## config.mk

```make
export PLATFORM = asap7
export DESIGN_NAME = loop_unroll_seq
export DESIGN_NICKNAME = d
export VERILOG_FILES = /design/src/rtl/lat_pkg.sv /design/src/rtl/slot_end_enc.sv /design/src/rtl/loop_unroll_seq.sv
export SDC_FILE = /design/constraint.sdc
export NUM_CORES = 1
export LEC_CHECK = 0
export ABC_CLOCK_PERIOD_IN_PS = 795
export BUFFER_PORTS_ARGS = -buffer_cell BUFx2_ASAP7_75t_R
export CORE_UTILIZATION = 59
export CORNER = BC
export CTS_CLUSTER_DIAMETER = 10
export DETAILED_ROUTE_END_ITERATION = 8
export PLACE_DENSITY = 0.91
export SLEW_MARGIN = 10
export SYNTH_ARGS = -nofsm -noshare
export SYNTH_HDL_FRONTEND = slang
export SYNTH_SLANG_ARGS = --single-unit
export TNS_END_PERCENT = 50
```

## constraint.sdc

```tcl
# times in ps, capacitances in fF
create_clock -name clk -period 795 [get_ports clk]
set_clock_uncertainty 15 [all_clocks]
set_input_delay 79.5 -clock clk [delete_from_list [all_inputs] [get_ports clk]]
set_output_delay 79.5 -clock clk [all_outputs]
set_load 0.5 [all_outputs]
```

## src/rtl/lat_pkg.sv

```systemverilog
// Shared Loop Address Table definitions: sequencer state encodings,
// fetch-bundle slot offsets and LAT entry field widths.
package lat_pkg;

  typedef enum logic [1:0] {
    ST_IDLE     = 2'b00,
    ST_TRAIN    = 2'b01,
    ST_DISPATCH = 2'b10,
    ST_STALL    = 2'b11
  } lbd_state_e;

  localparam int LAT_ADDR_W       = 16;
  localparam int LAT_NUM_INSTS_W  = 7;
  localparam int LAT_MAX_UNROLL_W = 7;

  localparam int NUM_SLOTS = 4;

  // Slot 0 is the oldest instruction and sits in the most significant bits.
  localparam int SLOT0_LSB = 48;
  localparam int SLOT1_LSB = 32;
  localparam int SLOT2_LSB = 16;
  localparam int SLOT3_LSB = 0;

endpackage

```

## src/rtl/slot_end_enc.sv

```systemverilog
// Finds the first bundle slot holding the loop-end PC (fallthrough-1).
// Purely combinational; mask keeps slots up to and including the match.
module slot_end_enc #(
  parameter int ADDR_W = 16
) (
  input  logic [4*ADDR_W-1:0] pc,
  input  logic [ADDR_W-1:0]   fallthrough,
  output logic [3:0]          mask,
  output logic [2:0]          count,
  output logic                end_hit
);

  logic [ADDR_W-1:0] end_pc;
  logic [3:0]        slot_eq;

  // Fallthrough 0 wraps to an end PC of all-ones.
  assign end_pc = fallthrough - ADDR_W'(1);

  always_comb begin
    for (int i = 0; i < 4; i++) begin
      slot_eq[i] = (pc[(3-i)*ADDR_W +: ADDR_W] == end_pc);
    end
  end

  always_comb begin
    mask    = 4'b1111;
    count   = 3'd4;
    end_hit = 1'b1;
    if (slot_eq[0]) begin
      mask  = 4'b1000;
      count = 3'd1;
    end else if (slot_eq[1]) begin
      mask  = 4'b1100;
      count = 3'd2;
    end else if (slot_eq[2]) begin
      mask  = 4'b1110;
      count = 3'd3;
    end else if (!slot_eq[3]) begin
      end_hit = 1'b0;
    end
  end

endmodule

```

## src/rtl/loop_unroll_seq.sv

```systemverilog
// Loop-unroll dispatch sequencer; pulses appear one cycle after their trigger, a full window
// stalls fetch until credit return. Optional perf counters: LOOP_SEQ_PERF_CNT_EN.
module loop_unroll_seq
  import lat_pkg::*;
#(
  parameter int WINDOW = 64,
  parameter int ADDR_W = 16
) (
  input  logic                        clk,
  input  logic                        rst,
  input  logic                        hit_valid_in,
  input  logic [ADDR_W-1:0]           hit_fallthrough_in,
  input  logic [LAT_MAX_UNROLL_W-1:0] hit_max_unroll_in,
  input  logic [4*ADDR_W-1:0]         pc_in,
  input  logic                        bundle_valid_in,
  input  logic                        credit_rtn_in,
  input  logic                        mis_pred_in,
  output logic [1:0]                  lbd_state_out,
  output logic                        loop_strt_out,
  output logic [3:0]                  inst_valid_out,
  output logic                        stll_ftch_out,
  output logic                        fnsh_unrll_out,
  output logic                        redir_valid_out,
  output logic [ADDR_W-1:0]           redir_addr_out,
  output logic [LAT_MAX_UNROLL_W-1:0] iter_left_out,
  output logic [15:0]                 perf_loops_out,
  output logic [15:0]                 perf_aborts_out
);

  localparam logic [6:0] WIN_LIM = 7'(WINDOW);

  lbd_state_e                  state_q, state_d;
  logic [6:0]                  win_q, win_d;
  logic [LAT_MAX_UNROLL_W-1:0] iter_q, iter_d;
  logic [ADDR_W-1:0]           ft_q, ft_d;
  logic [ADDR_W-1:0]           redir_addr_q, redir_addr_d;
  logic                        strt_q, strt_d;
  logic                        fnsh_q, fnsh_d;
  logic                        redir_vld_q, redir_vld_d;
  logic                        stll_q, stll_d;

  logic [3:0] enc_mask;
  logic [2:0] enc_cnt;
  logic       enc_hit;
  logic [7:0] win_raw;
  logic [6:0] win_sum;
  logic       start;
  logic       finishing;

  slot_end_enc #(.ADDR_W(ADDR_W)) u_enc (
    .pc          (pc_in),
    .fallthrough (ft_q),
    .mask        (enc_mask),
    .count       (enc_cnt),
    .end_hit     (enc_hit)
  );

  assign start   = hit_valid_in & bundle_valid_in & (hit_max_unroll_in != '0);
  assign win_raw = {1'b0, win_q} + {5'b0, enc_cnt};
  assign win_sum = win_raw[7] ? 7'h7F : win_raw[6:0];

  always_ff @(posedge clk or negedge rst) begin
    if (!rst) begin
      state_q      <= ST_IDLE;
      win_q        <= '0;
      iter_q       <= '0;
      ft_q         <= '0;
      redir_addr_q <= '0;
      strt_q       <= 1'b0;
      fnsh_q       <= 1'b0;
      redir_vld_q  <= 1'b0;
      stll_q       <= 1'b0;
    end else begin
      state_q      <= state_d;
      win_q        <= win_d;
      iter_q       <= iter_d;
      ft_q         <= ft_d;
      redir_addr_q <= redir_addr_d;
      strt_q       <= strt_d;
      fnsh_q       <= fnsh_d;
      redir_vld_q  <= redir_vld_d;
      stll_q       <= stll_d;
    end
  end

  always_comb begin
    state_d      = state_q;
    win_d        = win_q;
    iter_d       = iter_q;
    ft_d         = ft_q;
    redir_addr_d = redir_addr_q;
    strt_d       = 1'b0;
    fnsh_d       = 1'b0;
    redir_vld_d  = 1'b0;
    stll_d       = stll_q;
    finishing    = 1'b0;
    case (state_q)
      ST_IDLE: begin
        if (start) begin
          state_d = ST_DISPATCH;
          ft_d    = hit_fallthrough_in;
          iter_d  = hit_max_unroll_in;
          win_d   = '0;
          strt_d  = 1'b1;
        end
      end
      ST_DISPATCH: begin
        if (bundle_valid_in) begin
          win_d = win_sum;
          if (enc_hit) begin
            iter_d = iter_q - 1'b1;
            // Last iteration wins over a simultaneously full window.
            if (iter_q == LAT_MAX_UNROLL_W'(1)) begin
              finishing    = 1'b1;
              state_d      = ST_IDLE;
              fnsh_d       = 1'b1;
              redir_vld_d  = 1'b1;
              redir_addr_d = ft_q;
            end
          end
          if (!finishing && (win_sum >= WIN_LIM)) begin
            state_d = ST_STALL;
            stll_d  = 1'b1;
          end
        end
      end
      ST_STALL: begin
        if (credit_rtn_in) begin
          state_d = ST_DISPATCH;
          win_d   = '0;
          stll_d  = 1'b0;
        end
      end
      default: state_d = ST_IDLE;
    endcase
    // Abort beats finish, start and credit; no redirect is issued.
    if (mis_pred_in) begin
      state_d      = ST_IDLE;
      win_d        = '0;
      iter_d       = '0;
      stll_d       = 1'b0;
      strt_d       = 1'b0;
      fnsh_d       = 1'b0;
      redir_vld_d  = 1'b0;
      redir_addr_d = redir_addr_q;
    end
  end

  always_comb begin
    inst_valid_out = 4'b0000;
    case (state_q)
      ST_IDLE:     inst_valid_out = 4'b1111;
      ST_DISPATCH: inst_valid_out = bundle_valid_in ? enc_mask : 4'b0000;
      default:     inst_valid_out = 4'b0000;
    endcase
  end

  assign lbd_state_out   = state_q;
  assign loop_strt_out   = strt_q;
  assign stll_ftch_out   = stll_q;
  assign fnsh_unrll_out  = fnsh_q;
  assign redir_valid_out = redir_vld_q;
  assign redir_addr_out  = redir_addr_q;
  assign iter_left_out   = iter_q;

`ifdef LOOP_SEQ_PERF_CNT_EN
  logic [15:0] perf_loops_q;
  logic [15:0] perf_aborts_q;

  always_ff @(posedge clk or negedge rst) begin
    if (!rst) begin
      perf_loops_q  <= '0;
      perf_aborts_q <= '0;
    end else begin
      if (strt_q) perf_loops_q <= perf_loops_q + 16'd1;
      if (mis_pred_in && (state_q == ST_DISPATCH || state_q == ST_STALL))
        perf_aborts_q <= perf_aborts_q + 16'd1;
    end
  end

  assign perf_loops_out  = perf_loops_q;
  assign perf_aborts_out = perf_aborts_q;
`else
  assign perf_loops_out  = 16'd0;
  assign perf_aborts_out = 16'd0;
`endif

endmodule

```

## asap7_excerpts/config.mk

```make
# From asap7/config.mk (excerpt)
# A value set with ?= is a default, which the design's own settings replace.
export DONT_USE_CELLS          = *x1p*_ASAP7* *xp*_ASAP7*
export DONT_USE_CELLS          += SDF* ICG*
export PLACE_DENSITY ?= 0.60
export MIN_ROUTING_LAYER       ?= M2
export MIN_CLK_ROUTING_LAYER   ?= M4
export MAX_ROUTING_LAYER       ?= M7
```

## asap7_excerpts/tech.lef

```lef
# From asap7/lef/asap7_tech_1x_201209.lef (excerpt)
LAYER M2
  TYPE ROUTING ;
  DIRECTION HORIZONTAL ;
  WIDTH 0.018 ;
  PITCH 0.045 0.036 ;
END M2
LAYER M3
  TYPE ROUTING ;
  DIRECTION VERTICAL ;
  PITCH 0.036 ;
  WIDTH 0.018 ;
END M3
LAYER M4
  TYPE ROUTING ;
  DIRECTION HORIZONTAL ;
  PITCH 0.048 ;
  WIDTH 0.024 ;
END M4
LAYER M5
  TYPE ROUTING ;
  DIRECTION VERTICAL ;
  PITCH 0.048 ;
  WIDTH 0.024 ;
END M5
LAYER M6
  TYPE ROUTING ;
  DIRECTION HORIZONTAL ;
  PITCH 0.064 ;
  WIDTH 0.032 ;
END M6
LAYER M7
  TYPE ROUTING ;
  DIRECTION VERTICAL ;
  PITCH 0.064 ;
  WIDTH 0.032 ;
  TYPE ROUTING ;
  DIRECTION VERTICAL ;
END M7
# From asap7/lef/asap7sc7p5t_28_R_1x_220121a.lef (excerpt)
SITE asap7sc7p5t
  CLASS CORE ;
  SIZE 0.054 BY 0.270 ;
END asap7sc7p5t
```

## asap7_excerpts/setRC.tcl

```tcl
# From asap7/setRC.tcl (excerpt)
# Resistance in kohm and capacitance in fF, per um of wire. Final timing uses extracted values instead.
set_layer_rc -layer M2 -resistance 4.62311E-02 -capacitance 1.84542E-01
set_layer_rc -layer M3 -resistance 3.63251E-02 -capacitance 1.53955E-01
set_layer_rc -layer M4 -resistance 2.03083E-02 -capacitance 1.89434E-01
set_layer_rc -layer M5 -resistance 1.93005E-02 -capacitance 1.71593E-01
set_layer_rc -layer M6 -resistance 1.18619E-02 -capacitance 1.76146E-01
set_layer_rc -layer M7 -resistance 1.25311E-02 -capacitance 1.47030E-01
set_wire_rc -signal -resistance 3.23151E-02 -capacitance 1.73323E-01
set_wire_rc -clock -resistance 5.13971E-02 -capacitance 1.44549E-01
```

## asap7_excerpts/cells.lib

```liberty
/* Excerpt of the cell library that the flow read, with its values unchanged. It holds, for a
   selection of cell families, the type with the most instances after synthesis (run 1). It also
   covers part of the worst setup path after synthesis (run 1). Delay tables are given for some arcs
   of that path. The other tables are samples, cut to their first index points. Units and nominal
   conditions, the same in each file, are given once. Other cells, attributes and tables are
   omitted. */
/* asap7/lib/NLDM/asap7sc7p5t_INVBUF_RVT_FF_nldm_220122.lib.gz */
library (asap7sc7p5t_INVBUF_RVT_FF_nldm_211120) {
  delay_model : table_lookup;
  capacitive_load_unit (1,ff);
  leakage_power_unit : "1pW";
  time_unit : "1ps";
  voltage_unit : "1V";
  nom_temperature : 0;
  nom_voltage : 0.77;
  operating_conditions (PVT_0P77V_0C) {
    process : 1;
    temperature : 0;
    voltage : 0.77;
  }
  power_lut_template (power_template_7x7_x1) {
    variable_1 : input_transition_time;
    variable_2 : total_output_net_capacitance;
  }
  cell (BUFx2_ASAP7_75t_R) {
    area : 0.0729;
    leakage_power () {
      value : 86.9786;
    }
    pin (Y) {
      direction : output;
      function : "A";
      internal_power () {
        related_pin : "A";
        rise_power (power_template_7x7_x1) {
          index_1 ("5, 10");
          index_2 ("1.44, 2.88, 5.76");
          values ( \
            "0.225307, 0.235589, 0.246502", \
            "0.218563, 0.227516, 0.237905" \
          );
        }
      }
    }
    pin (A) {
      direction : input;
      capacitance : 0.577042;
    }
  }
  cell (INVx1_ASAP7_75t_R) {
    area : 0.04374;
    leakage_power () {
      value : 32.6162;
    }
    pin (Y) {
      direction : output;
      function : "!A";
    }
    pin (A) {
      direction : input;
      capacitance : 0.683716;
    }
  }
}
/* asap7/lib/NLDM/asap7sc7p5t_OA_RVT_FF_nldm_211120.lib.gz */
library (asap7sc7p5t_OA_RVT_FF_nldm_211120) {
  lu_table_template (delay_template_7x7_x1) {
    variable_1 : input_net_transition;
    variable_2 : total_output_net_capacitance;
  }
  cell (OA31x2_ASAP7_75t_R) {
    area : 0.2187;
    pin (Y) {
      direction : output;
      function : "(A1 * B1) + (A2 * B1) + (A3 * B1)";
      timing () {
        related_pin : "A2";
        timing_sense : positive_unate;
        timing_type : combinational;
        cell_rise (delay_template_7x7_x1) {
          index_1 ("5, 10, 20, 40, 80, 160, 320");
          index_2 ("1.44, 2.88, 5.76, 11.52, 23.04, 46.08, 92.16");
          values ( \
            "19.4808, 22.2113, 26.7857, 34.9397, 50.399, 80.8977, 141.731", \
            "20.7572, 23.5001, 28.0835, 36.2286, 51.6879, 82.193, 143.021", \
            "23.7169, 26.425, 31.002, 39.1537, 54.6175, 85.1224, 145.956", \
            "28.6597, 31.4174, 36.0283, 44.1448, 59.6204, 90.1022, 150.946", \
            "35.4879, 38.3288, 42.979, 51.1985, 66.8201, 97.3709, 158.22", \
            "44.9275, 48.0804, 52.866, 61.1982, 76.7234, 107.439, 168.484", \
            "58.7708, 62.1751, 67.3784, 75.8754, 91.5315, 122.068, 182.979" \
          );
        }
      }
    }
    pin (A1) {
      direction : input;
      capacitance : 0.976859;
    }
    pin (A2) {
      direction : input;
      capacitance : 0.981166;
    }
    pin (A3) {
      direction : input;
      capacitance : 1.15869;
    }
    pin (B1) {
      direction : input;
      capacitance : 0.556164;
    }
  }
}
/* asap7/lib/NLDM/asap7sc7p5t_SIMPLE_RVT_FF_nldm_211120.lib.gz */
library (asap7sc7p5t_SIMPLE_RVT_FF_nldm_250407) {
  lu_table_template (delay_template_7x7) {
    variable_1 : input_net_transition;
    variable_2 : total_output_net_capacitance;
  }
  power_lut_template (power_template_7x7) {
    variable_1 : input_transition_time;
    variable_2 : total_output_net_capacitance;
  }
  cell (AND4x1_ASAP7_75t_R) {
    area : 0.10206;
    pin (Y) {
      direction : output;
      function : "(A * B * C * D)";
      timing () {
        related_pin : "C";
        timing_sense : positive_unate;
        timing_type : combinational;
        cell_rise (delay_template_7x7) {
          index_1 ("5, 10, 20, 40, 80, 160, 320");
          index_2 ("0.72, 1.44, 2.88, 5.76, 11.52, 23.04, 46.08");
          values ( \
            "21.228, 24.1138, 28.9572, 37.3467, 52.886, 83.1932, 143.601", \
            "21.9798, 24.868, 29.7015, 38.0986, 53.6316, 83.9564, 144.355", \
            "23.4164, 26.2972, 31.1271, 39.5331, 55.0666, 85.3881, 145.799", \
            "25.615, 28.5882, 33.5261, 42.048, 57.6613, 87.979, 148.364", \
            "29.1102, 32.1489, 37.1619, 45.7675, 61.5482, 92.0354, 152.426", \
            "34.3787, 37.5717, 42.7477, 51.4943, 67.2519, 97.8454, 158.496", \
            "41.9928, 45.6135, 51.1884, 60.309, 76.4172, 107.058, 167.746" \
          );
        }
      }
    }
    pin (A) {
      direction : input;
      capacitance : 0.65759;
    }
    pin (B) {
      direction : input;
      capacitance : 0.613859;
    }
    pin (C) {
      direction : input;
      capacitance : 0.612111;
    }
    pin (D) {
      direction : input;
      capacitance : 0.630056;
    }
  }
  cell (XNOR2x2_ASAP7_75t_R) {
    area : 0.16038;
    cell_leakage_power : 154.365;
    leakage_power () {
      value : 154.365;
    }
    pin (Y) {
      direction : output;
      function : "(A * B) + (!A * !B)";
      internal_power () {
        related_pin : "B";
        rise_power (power_template_7x7) {
          index_1 ("5, 10");
          index_2 ("1.44, 2.88");
          values ( \
            "1.28126, 1.30148", \
            "1.26902, 1.28803" \
          );
        }
      }
    }
    pin (A) {
      direction : input;
      capacitance : 1.08224;
    }
    pin (B) {
      direction : input;
      capacitance : 1.01434;
    }
  }
}
```

* Word-level counts from Yosys, hierarchy flattened
Index checks and enable logic that the tools add are counted.
Storage, ports and cells: logic and storage cells 88, memories kept 0, latch bits 0, bits in read-only memories 0, register bits after elaboration 51, bits of input ports 93, output and inout bits 65, bits in writable memories 0
Cells by class: reductions and logical operators 13, muxes and demuxes 46, shifts and indexed selects 0, equal/unequal tests 14, divide/modulo/power cells 0, bitwise logic cells 3, order comparisons 1, $add $sub $neg 3, multipliers 0
Operators with widths (count):
- $eq A16 B16 Y1 | 4
- $mux W7 | 9
- $pmux W7 S3 | 1
- $mux W1 | 19
- $sub A16 B1 Y16 const B | 1
- $ne A3 B3 Y1 const B | 5
- $mux W2 | 7
- $pmux W7 S2 | 1
- $mux W4 | 3
- $reduce_and A4 Y1 | 3
- $reduce_and A5 Y1 | 2
- $mux W3 | 3
- $add A7 B3 Y8 | 1
- $ne A4 B4 Y1 const B | 2
- $pmux W4 S2 | 1
- $eq A7 B1 Y1 const B | 1
- $ge A7 B7 Y1 const B | 1
- $reduce_bool A7 Y1 | 1
- $sub A7 B1 Y7 const B | 1
- $pmux W2 S3 | 1
- $reduce_bool A3 Y1 | 2
- $eq A2 B2 Y1 const B | 2
- $reduce_bool A4 Y1 | 1
- $and A1 B1 Y1 | 2
- 6 further kinds | 6

* Depth between registers and ports, before layout
Gate-level depths: netlist (run 1).
word-level depth 15, mapped depth 18, gate-level depth less buffers 16

* Hierarchy
Synthesis (run 1) repeated with hierarchy kept, for this count alone.
Second synthesis, totals: cells, all modules 590, area total of the unflattened synthesis 71.325 sq um
Modules (own cells, without submodules):
- loop_unroll_seq | area an instance 42.472 sq um, cells each 319, instances 1, sequential area each 19.333 sq um
- slot_end_enc | area an instance 28.854 sq um, cells each 271, instances 1, sequential area each 0.000 sq um

* Least setup slack after synthesis (run 1)
OpenSTA, ideal clock, no wires.
path kind reg-to-reg, start reg ft_q[4], end reg stll_q, in the netlist stll_ftch_out, path buffers 2, data required time 765.2 ps, data arrival time 407.0 ps, stages on the path, launching flop included 18, setup time 14.8 ps, clock period less this slack 436.8 ps, setup slack 358.2 ps, path through DFFASRHQNx1 -> BUFx6f -> AND5x2 -> BUFx6f -> AND3x4 -> XNOR2x1 -> XNOR2x2 -> AND4x1 -> AND5x1 -> NAND2x1 -> OAI21x1 -> NAND2x1 -> FAx1 -> INVx1 -> OR5x1 -> NAND3x1 -> AND4x1 -> OA31x2
Between the ends: word-level cells in the longest chain between the ends 13, elaborated cells on any way between the ends 22, classes of those cells 2 x add/sub; 1 x order compare; 5 x eq/ne; 11 x mux; 3 x reduce/logical
RTL lines:
- start: declaration | line loop_unroll_seq.sv:35 | logic [ADDR_W-1:0] ft_q, ft_d;
- start signal: assignment | line loop_unroll_seq.sv:77 | ft_q <= ft_d;
- $sub A16 B1 Y16 * | line slot_end_enc.sv:17 | assign end_pc = fallthrough - ADDR_W'(1);
- branches (longest 9 deep; another with $add A7 B3 Y8)
- $logic_and A1 B1 Y1 * | line loop_unroll_seq.sv:121 | if (!finishing && (win_sum >= WIN_LIM)) begin
- $ne A3 B3 Y1 (no line) *
- $reduce_and A4 Y1 (no line) *
- end signal: assignment | line loop_unroll_seq.sv:82 | stll_q <= stll_d;
- end: declaration | line loop_unroll_seq.sv:40 | logic stll_q, stll_d;
Every way passes the cells marked *. The select of a mux whose other input is x is not followed. A chain may end at the register's enable or synchronous reset.

* Worst setup path after layout (run 1)
start reg ft_q[2], end reg stll_q, in the netlist stll_ftch_out
Same word-level chain as after synthesis.

* Use of the excerpt's cells after synthesis (run 1)
Cells by type:
- INVx1 | count 68, area 2.974 sq um
- XNOR2x2 | count 56, area 8.981 sq um
- BUFx2 | count 54, area 3.937 sq um
- AND4x1 | count 22, area 2.245 sq um
- OA31x2 | count 1, area 0.219 sq um
- types not in the excerpt (43) | count 415, area 58.262 sq um
- all cells | count 616, area 76.618 sq um

* Worst setup path after synthesis (run 1), arc by arc
OpenSTA, ideal clock, no wires.
Launch: path kind reg-to-reg, launch clock arrival 0.0 ps
Arc by arc:
- DFFASRHQNx1 | timing arc CLK to QN, edge in and out rise to rise, input slew 0.0 ps, fanout 1, load capacitance 1.33 fF, cell delay 38.4 ps
- BUFx6f | timing arc A to Y, edge in and out rise to rise, input slew 17.7 ps, fanout 10, load capacitance 8.41 fF, cell delay 17.8 ps
- AND5x2 | timing arc D to Y, edge in and out rise to rise, input slew 12.0 ps, fanout 6, load capacitance 4.37 fF, cell delay 34.9 ps
- BUFx6f | timing arc A to Y, edge in and out rise to rise, input slew 20.9 ps, fanout 10, load capacitance 7.75 fF, cell delay 18.2 ps
- AND3x4 | timing arc B to Y, edge in and out rise to rise, input slew 11.5 ps, fanout 3, load capacitance 3.68 fF, cell delay 22.5 ps
- XNOR2x1 | timing arc B to Y, edge in and out rise to rise, input slew 11.7 ps, fanout 3, load capacitance 3.71 fF, cell delay 20.7 ps
- XNOR2x2 | timing arc B to Y, edge in and out rise to rise, input slew 29.8 ps, fanout 2, load capacitance 1.18 fF, cell delay 25.7 ps
- AND4x1 | timing arc C to Y, edge in and out rise to rise, input slew 8.6 ps, fanout 1, load capacitance 0.56 fF, cell delay 21.1 ps
- AND5x1 | timing arc A to Y, edge in and out rise to rise, input slew 9.5 ps, fanout 2, load capacitance 1.70 fF, cell delay 28.5 ps
- NAND2x1 | timing arc A to Y, edge in and out rise to fall, input slew 17.9 ps, fanout 3, load capacitance 3.50 fF, cell delay 13.9 ps
- OAI21x1 | timing arc B to Y, edge in and out fall to rise, input slew 20.1 ps, fanout 3, load capacitance 2.76 fF, cell delay 11.9 ps
- NAND2x1 | timing arc B to Y, edge in and out rise to fall, input slew 22.4 ps, fanout 1, load capacitance 1.65 fF, cell delay 10.8 ps
- FAx1 | timing arc CI to CON, edge in and out fall to rise, input slew 14.1 ps, fanout 1, load capacitance 0.68 fF, cell delay 16.0 ps
- INVx1 | timing arc A to Y, edge in and out rise to fall, input slew 28.2 ps, fanout 3, load capacitance 2.27 fF, cell delay 14.1 ps
- OR5x1 | timing arc E to Y, edge in and out fall to fall, input slew 17.5 ps, fanout 4, load capacitance 4.09 fF, cell delay 45.3 ps
- NAND3x1 | timing arc C to Y, edge in and out fall to rise, input slew 28.5 ps, fanout 3, load capacitance 2.19 fF, cell delay 22.8 ps
- AND4x1 | timing arc D to Y, edge in and out rise to rise, input slew 26.6 ps, fanout 1, load capacitance 0.97 fF, cell delay 24.6 ps
- OA31x2 | timing arc A2 to Y, edge in and out rise to rise, input slew 12.0 ps, fanout 1, load capacitance 0.62 fF, cell delay 19.8 ps
End of the path: data arrival time 407.0 ps, data required time 765.2 ps, setup slack 358.2 ps

==> run_results.csv, run 1 <==
group,metric,value,unit
outcome,status,"finished, final reports clean",
setup_path,cp.arrival,518,ps
routing,dr.pass1.iters,4,
yosys,async_reset_ff_share,100,%
yosys,ys_seq_area_share,25.2,%
clock_tree,cts_tree,"done",
timing,worst_pin_slew,218,ps
timing,hold_violations,0,
timing,rsz0062_at_grt,"false",
clock_tree,insertion_delay,47,ps
finish,regArea,19.3,um^2
global_route,m4_usage,4.41,%
finish,design_area,87.1,um^2
finish,nNetsFinal,857,
routing,m4_length,251,um
yosys,netlist_instances,616,
global_route,use_m3,25.6,%
routing,wl_m3,908,um
global_route,grt_usage,12.2,%
finish,area_delta_synth_final,13.7,%
global_route,grt_pass1_vias,5910,
clock_tree,holdBufCountCts,0,
placed_design,dp_hpwl,1.51,mm
clock_tree,numClockSinks,51,
floorplan,std_cell_rows,41,
timing,period_share,62.7,%
routing,wire_per_inst,2.15,um
routing,wl_m2,561,um
routing,dr.first_iter.drc_count,114,
setup_path,start_kind,"flop",
placed_design,placed_cell_area,86.3,um^2
setup_path,cp.required,815,ps
clock_tree,cts_max_level,2,
timing,setup_tns,0,ps
setup_path,end_kind,"flop",
finish,fin_util,69.4,%
timing,maxSlewViolCount,0,
floorplan,die_area,179,um^2
yosys,yosysTopAreaCellShare,25.2,%
finish,fin_cells,846,
routing,postRouteAntennaNets,0,
power_and_ir_drop,power.leakage,52.6,nW
finish,insertedDiodeCount,0,
floorplan,io_pins,158,
yosys,yosysTopAreaCell,"DFFASRHQNx1",
run,maxCapViolations,0,
finish,mostFrequentLayoutCell,"BUFx2",
global_route,grt-ovfl-total,0,
clock_tree,ctsResizeCount,0,
timing,setup_violations,0,
timing,hold_slack,27.9,ps
routing,finalWirelength,1.82,mm
floorplan,die_y,13.4,um
min_path,hold_class,"in -> reg",
finish,fill_cells,679,
global_route,grt_pass1_wl,2.84,mm
timing,max_freq,2.01,GHz
global_route,grt_use_m2,25.6,%
finish,multi_input_area,48.9,um^2
routing,num_vias,6178,
timing,period_minus_slack,499,ps
placed_design,place_congestion,0.634,
yosys,ys_types,48,
finish,drive_above_1_share,38.6,%
placed_design,portBuffers,125,
power_and_ir_drop,peakVddDrop,1840,uV
finish,final_cell_mix,"BUFx2, INVx1, XNOR2x2",
global_route,grt_max_degree,52,
floorplan,dieWidth,13.4,um
yosys,yosys-top-cells-area,"DFFASRHQNx1, XNOR2x2, BUFx2",
yosys,ys_warn_count,1,
clock_tree,path_clk_slew,23,ps
routing,drc,0,
power_and_ir_drop,power_density,4010,nW/um^2
floorplan,start_util,61.0,%
clock_tree,postCtsSetupRepairBufs,0,
timing,slew_headroom,32.0,%
yosys,ys_ff_latch,51,
placed_design,dp.cells,838,
floorplan,core,126,um^2
setup_path,worstSetupPathType,"reg -> reg",
clock_tree,numCtsBuffers,5,
routing,via_per_inst,7.30,
clock_tree,clockBufferDepth,2,
clock_tree,cts-root-buf,"BUFx4",
setup_path,crit_fanout,15,
global_route,gr-max-usage-layer,"M3",
yosys,mappedNetlistArea,76.6,um^2
yosys,syn_avg_cell_area,0.124,um^2
yosys,synth_ff_type,"DFFASRHQNx1",
setup_path,r2r_slack,296,ps
## stage by stage
| step | power [mW] | setup WS (ps) |
|---|---|---|
| after detailed placement | 0.294 | 304 |
| after CTS | 0.347 | 299 |
| after global routing | 0.359 | 285 |
| after global placement | 0.291 | 317 |
| final | 0.349 | 296 |
| after floorplan | 0.272 | 358 |
## power by group
part / internal [mW] / switching [mW]
registers: 0.0852 / 0.0254
clock network: 0.0182 / 0.0364
logic: 0.102 / 0.0819
total: 0.205 / 0.144
## worst max-delay path, stage by stage (launching register included)
cell and delay [ps]:
DFFASRHQNx1 79, AND5x2 54, AND4x2 40, XNOR2x2 30, XNOR2x2 23, AND4x1 22, AND4x1 25, NAND2x1 15
OAI21x1 13, NAND2x1 12, FAx1 17, INVx1 16, OR5x1 46, NAND3x1 25, AND4x1 25, OA31x2 20
## cells by family (layout without fill, tap and decap cells)
logic type / Yosys count / after routing / synth area share (%)
AO/OA/AOI/OAI: 148 / 148 / 21.8
XOR/XNOR: 69 / 69 / 14.5
adder cells (fa/ha/maj): 2 / 2 / 0.438
buffers and inverters: 134 / 201 / 10.8
flip-flops: 51 / 51 / 25.2
other: 2 / 83 / 0.114
AND/OR/NAND/NOR: 210 / 210 / 27.1
## cell usage after synthesis (21+ instances only)
cell / count
AND2x2: 25
AND3x1: 23
AND4x1: 22
AO21x1: 37
AOI21x1: 21
BUFx2: 54
DFFASRHQNx1: 51
INVx1: 68
NAND2x1: 38
NOR2x1: 29
OA21x2: 29
XNOR2x2: 56
## state kept, by name, indices dropped and copies added (netlist names)
register	count
win_q	7
redir_addr_out	16
redir_valid_out	1
ft_q	16
iter_left_out	7
lbd_state_out	2
stll_ftch_out	1
loop_strt_out	1
## area by class of cell
class | count | area share [%]
sequential | 51 | 22.2
multi-input combinational | 429 | 56.1
clock buffer | 5 | 0.586
tap | 82 | 2.74
tie | 83 | 4.17
timing repair buffer | 125 | 10.5
inverter | 68 | 3.41
clock inverter | 3 | 0.318
## routing by layer
metal	part of all wire, %	vias to the layer above
M1	-	2296
M2	31	3231
M3	50	545
M4	14	104
M5	5.3	2
M6	0	0
M7	0	-
## final timing paths
kind | from | endpoint | cells after the start
hold / removal | hit_fallthrough_in[3] | ft_q[3] | 2
setup reg to reg | ft_q[2] | stll_ftch_out | 15
max in group asynchronous | rst | ft_q[9] | 1
setup / recovery | ft_q[2] | stll_ftch_out | 15
hold reg to reg | win_q[5] | win_q[5] | 1
min in group asynchronous | rst | win_q[2] | 1
Note: power is estimated with default switching activity, not from simulation.
==> run 2, diff against run 1 <==
--- a/config.mk
+++ b/config.mk
@@ -5,13 +5,14 @@
 export SDC_FILE = /design/constraint.sdc
 export NUM_CORES = 1
 export LEC_CHECK = 0
-export ABC_CLOCK_PERIOD_IN_PS = 795
+export ABC_AREA = 1
+export ABC_CLOCK_PERIOD_IN_PS = 460
 export BUFFER_PORTS_ARGS = -buffer_cell BUFx2_ASAP7_75t_R
-export CORE_UTILIZATION = 59
+export CORE_UTILIZATION = 56
 export CORNER = BC
 export CTS_CLUSTER_DIAMETER = 10
 export DETAILED_ROUTE_END_ITERATION = 8
-export PLACE_DENSITY = 0.91
+export PLACE_DENSITY = 0.86
 export SLEW_MARGIN = 10
 export SYNTH_ARGS = -nofsm -noshare
 export SYNTH_HDL_FRONTEND = slang
==> constraint.sdc (replaced) <==
# times in ps, capacitances in fF
create_clock -name clk -period 460 [get_ports clk]
set_clock_uncertainty 15 [all_clocks]
set_input_delay 46 -clock clk [delete_from_list [all_inputs] [get_ports clk]]
set_output_delay 46 -clock clk [all_outputs]
set_load 0.5 [all_outputs]
==> run 2 against run 1 <==
- synthesized cell count increased by 21%
- critical path depth decreased by 1
- die area increased by 15%
- global-route usage decreased by 1.8 points
- combinational power increased to 5.7 times the previous value
- worst setup slack got worse by 280 ps
==> run_results.csv, run 2 <==
group,metric,value,unit
power_and_ir_drop,power_density,13900,nW/um^2
finish,drive_above_1_share,31.3,%
yosys,synthXorXnorAreaFrac,9.44,%
finish,mostFrequentLayoutCell,"BUFx2",
yosys,yosys-top-cells-count,"NAND2x1, INVx1, NOR2x1",
yosys,ys_warn_count,1,
power_and_ir_drop,clkPwrFrac,6.3,%
setup_path,cp_top_family,"simple AND/OR/NAND/NOR gates",
yosys,ys_seq_area_share,22.6,%
routing,num_vias,6429,
clock_tree,numClockSinks,51,
setup_path,crit_start,"ft_q[6]",
power_and_ir_drop,power.leakage,58.3,nW
power_and_ir_drop,seqPwrFrac,19.0,%
setup_path,timing.rr.end,"redir_addr_out[4]",
power_and_ir_drop,power.share.switching,51.0,%
floorplan,dieWidth,14.3,um
yosys,synth_ff_type,"DFFASRHQNx1",
timing,worst_pin_slew,175,ps
floorplan,io_pins,158,
timing,slew_headroom,45.4,%
setup_path,cpMostUsedCell,"NAND2x1",
clock_tree,numCtsBuffers,5,
timing,maxSlewViolCount,0,
yosys,synthSimpleGateAreaFrac,37.3,%
outcome,status,"finished, final reports clean",
clock_tree,insertion_delay,46,ps
setup_path,cp.arrival,386,ps
global_route,grt_max_degree,52,
placed_design,place_congestion,0.588,
placed_design,dp_hpwl,1.52,mm
clock_tree,clockBufferDepth,2,
floorplan,die_area,206,um^2
power_and_ir_drop,peakVddDrop,4250,uV
setup_path,crit_slowest_cell,"DFFASRHQNx1",
global_route,grt_pass1_wl,2.84,mm
floorplan,core,150,um^2
power_and_ir_drop,power_frac_comb,74.7,%
routing,via_per_inst,6.25,
min_path,hold_class,"in -> reg",
timing,setup_slack,13.1,ps
setup_path,worstReg2RegStart,"ft_q[4]",
yosys,syn_avg_cell_area,0.115,um^2
setup_path,worstSetupPathType,"reg -> out",
setup_path,start_kind,"flop",
clock_tree,cts_tree,"done",
yosys,netlist_instances,745,
setup_path,slowest_delay,60,ps
timing,max_freq,2.24,GHz
placed_design,placed_cell_area,97.1,um^2
global_route,grt_usage,10.5,%
timing,hold_violations,0,
finish,nNetsFinal,1032,
floorplan,start_util,57.1,%
power_and_ir_drop,total_power,1.39,mW
timing,setup_tns,0,ps
run,maxCapViolations,0,
yosys,yosys-top-cells-area,"DFFASRHQNx1, NAND2x1, NOR2x1",
min_path,holdCritStartpoint,"credit_rtn_in",
placed_design,place_ws,7.31,ps
clock_tree,path_clk_slew,23,ps
setup_path,rr_worst_depth,18,
yosys,yosysTopAreaCell,"DFFASRHQNx1",
setup_path,crit_chain,"NAND2x1 > NOR2x1 > NAND2x1 > NOR2x1 > NAND2x1 > NAND2x1 > XNOR2x2 > INVx1 > NAND3x1 > NOR3x1 > INVx1 > OA21x2 > OA21x2 > BUFx2",
setup_path,end_kind,"output pin",
placed_design,portBuffers,125,
yosys,yosysTopAreaCellShare,22.6,%
finish,fill_cells,836,
floorplan,std_cell_rows,45,
finish,design_area,100,um^2
routing,drc,0,
finish,fin_util,66.8,%
clock_tree,cts-root-buf,"BUFx4",
setup_path,cp.required,399,ps
yosys,post-synth-top-count-cell,"NAND2x1",
timing,setup_violations,0,
setup_path,cp.buffers_inverters,3,
setup_path,crit_fanout,5,
routing,dr.first_iter.drc_count,108,
clock_tree,cts_max_level,2,
finish,area_delta_synth_final,17.1,%
yosys,ys_ff_latch,51,
routing,dr.pass1.iters,3,
timing,period_minus_slack,447,ps
setup_path,worst-path-stages,14,
yosys,synth_fa_ha_area_share,0.239,%
finish,final_cell_mix,"BUFx2, NAND2x1, INVx1",
power_and_ir_drop,internal_power,0.683,mW
global_route,grt_pass1_vias,6201,
timing,period_share,97.2,%
setup_path,r2r_slack,14,ps
finish,insertedDiodeCount,0,
yosys,synth_compound_area_share,19.4,%
setup_path,endpoint,"inst_valid_out[1]",
yosys,synth_comb_area_leader,"simple AND/OR/NAND/NOR gates",
power_and_ir_drop,switching_power,0.710,mW
yosys,ys_types,37,
yosys,async_reset_ff_share,100,%
floorplan,die_y,14.3,um
timing,rsz0062_at_grt,"false",
yosys,mappedNetlistArea,85.4,um^2
routing,postRouteAntennaNets,0,
global_route,grt-ovfl-total,0,
routing,wire_per_inst,1.73,um
routing,finalWirelength,1.78,mm
## run 2: kinds of logic after synthesis
family                     Yosys count
and+or+nand+nor                    319
buffers and inverters              169
AOI/OAI and AO/OA                  153
DFF                                 51
xor gates and xnor gates            50
other                                2
adders and majority gates            1
## run 2: worst min-delay path by stage
stage | end | depth (start not counted)
5_1_grt | lbd_state_out[0] | 3
6_report | lbd_state_out[0] | 3
3_3_place_gp | win_q[3] | 1
3_5_place_dp | win_q[3] | 1
2_1_floorplan | ft_q[0] | 0
4_1_cts | lbd_state_out[0] | 3
## run 2: worst min-delay path, cell delays in order
cell	delay, ps
BUFx2	10
OR4x1	14
NAND2x1	7
## run 2: power by group through the flow
stage	combinational (mW)	sequential, mW	clock [mW]
detailed placement	1.00	0.277	0
finish	1.04	0.265	0.0873
global placement	0.995	0.276	0
floorplan	0.927	0.246	0
CTS	1.01	0.272	0.0885
global route	1.08	0.269	0.0925
## run 2: repair_timing
action                     CTS  global route
pin swaps                    1             1
setup endpoints to repair    2            21
hold endpoints to repair    16             0
setup buffers                4             7
hold buffers                16             0
resized for setup            0             0
## run 2: routing by layer
metal / up-vias / wire length [um] / track usage [%]
M7: - / 0 / 0
M6: 0 / 0 / 0
M5: 0 / 66 / 2.52
M4: 91 / 206 / 3.39
M3: 388 / 930 / 22.8
M2: 3350 / 576 / 22.0
M1: 2600 / - / -
## run 2: per-stage QoR
stage,cells,hold WS [ps]
final,1029,3.62
after floorplan,826,14.1
after global routing,1029,1.24
after global placement,994,28.2
after detailed placement,994,28.6
after CTS,1022,2.23
## run 2: area by class of cell
class	instances	area [um^2]	area share (%)
Clock buffer	5	0.510	0.510
Clock inverter	3	0.233	0.233
Inverter	117	5.12	5.12
Multi-Input combinational cell	523	56.7	56.8
Sequential cell	51	19.3	19.3
Tap cell	90	2.62	2.62
Tie cell	83	3.63	3.63
Timing Repair Buffer	157	11.8	11.8
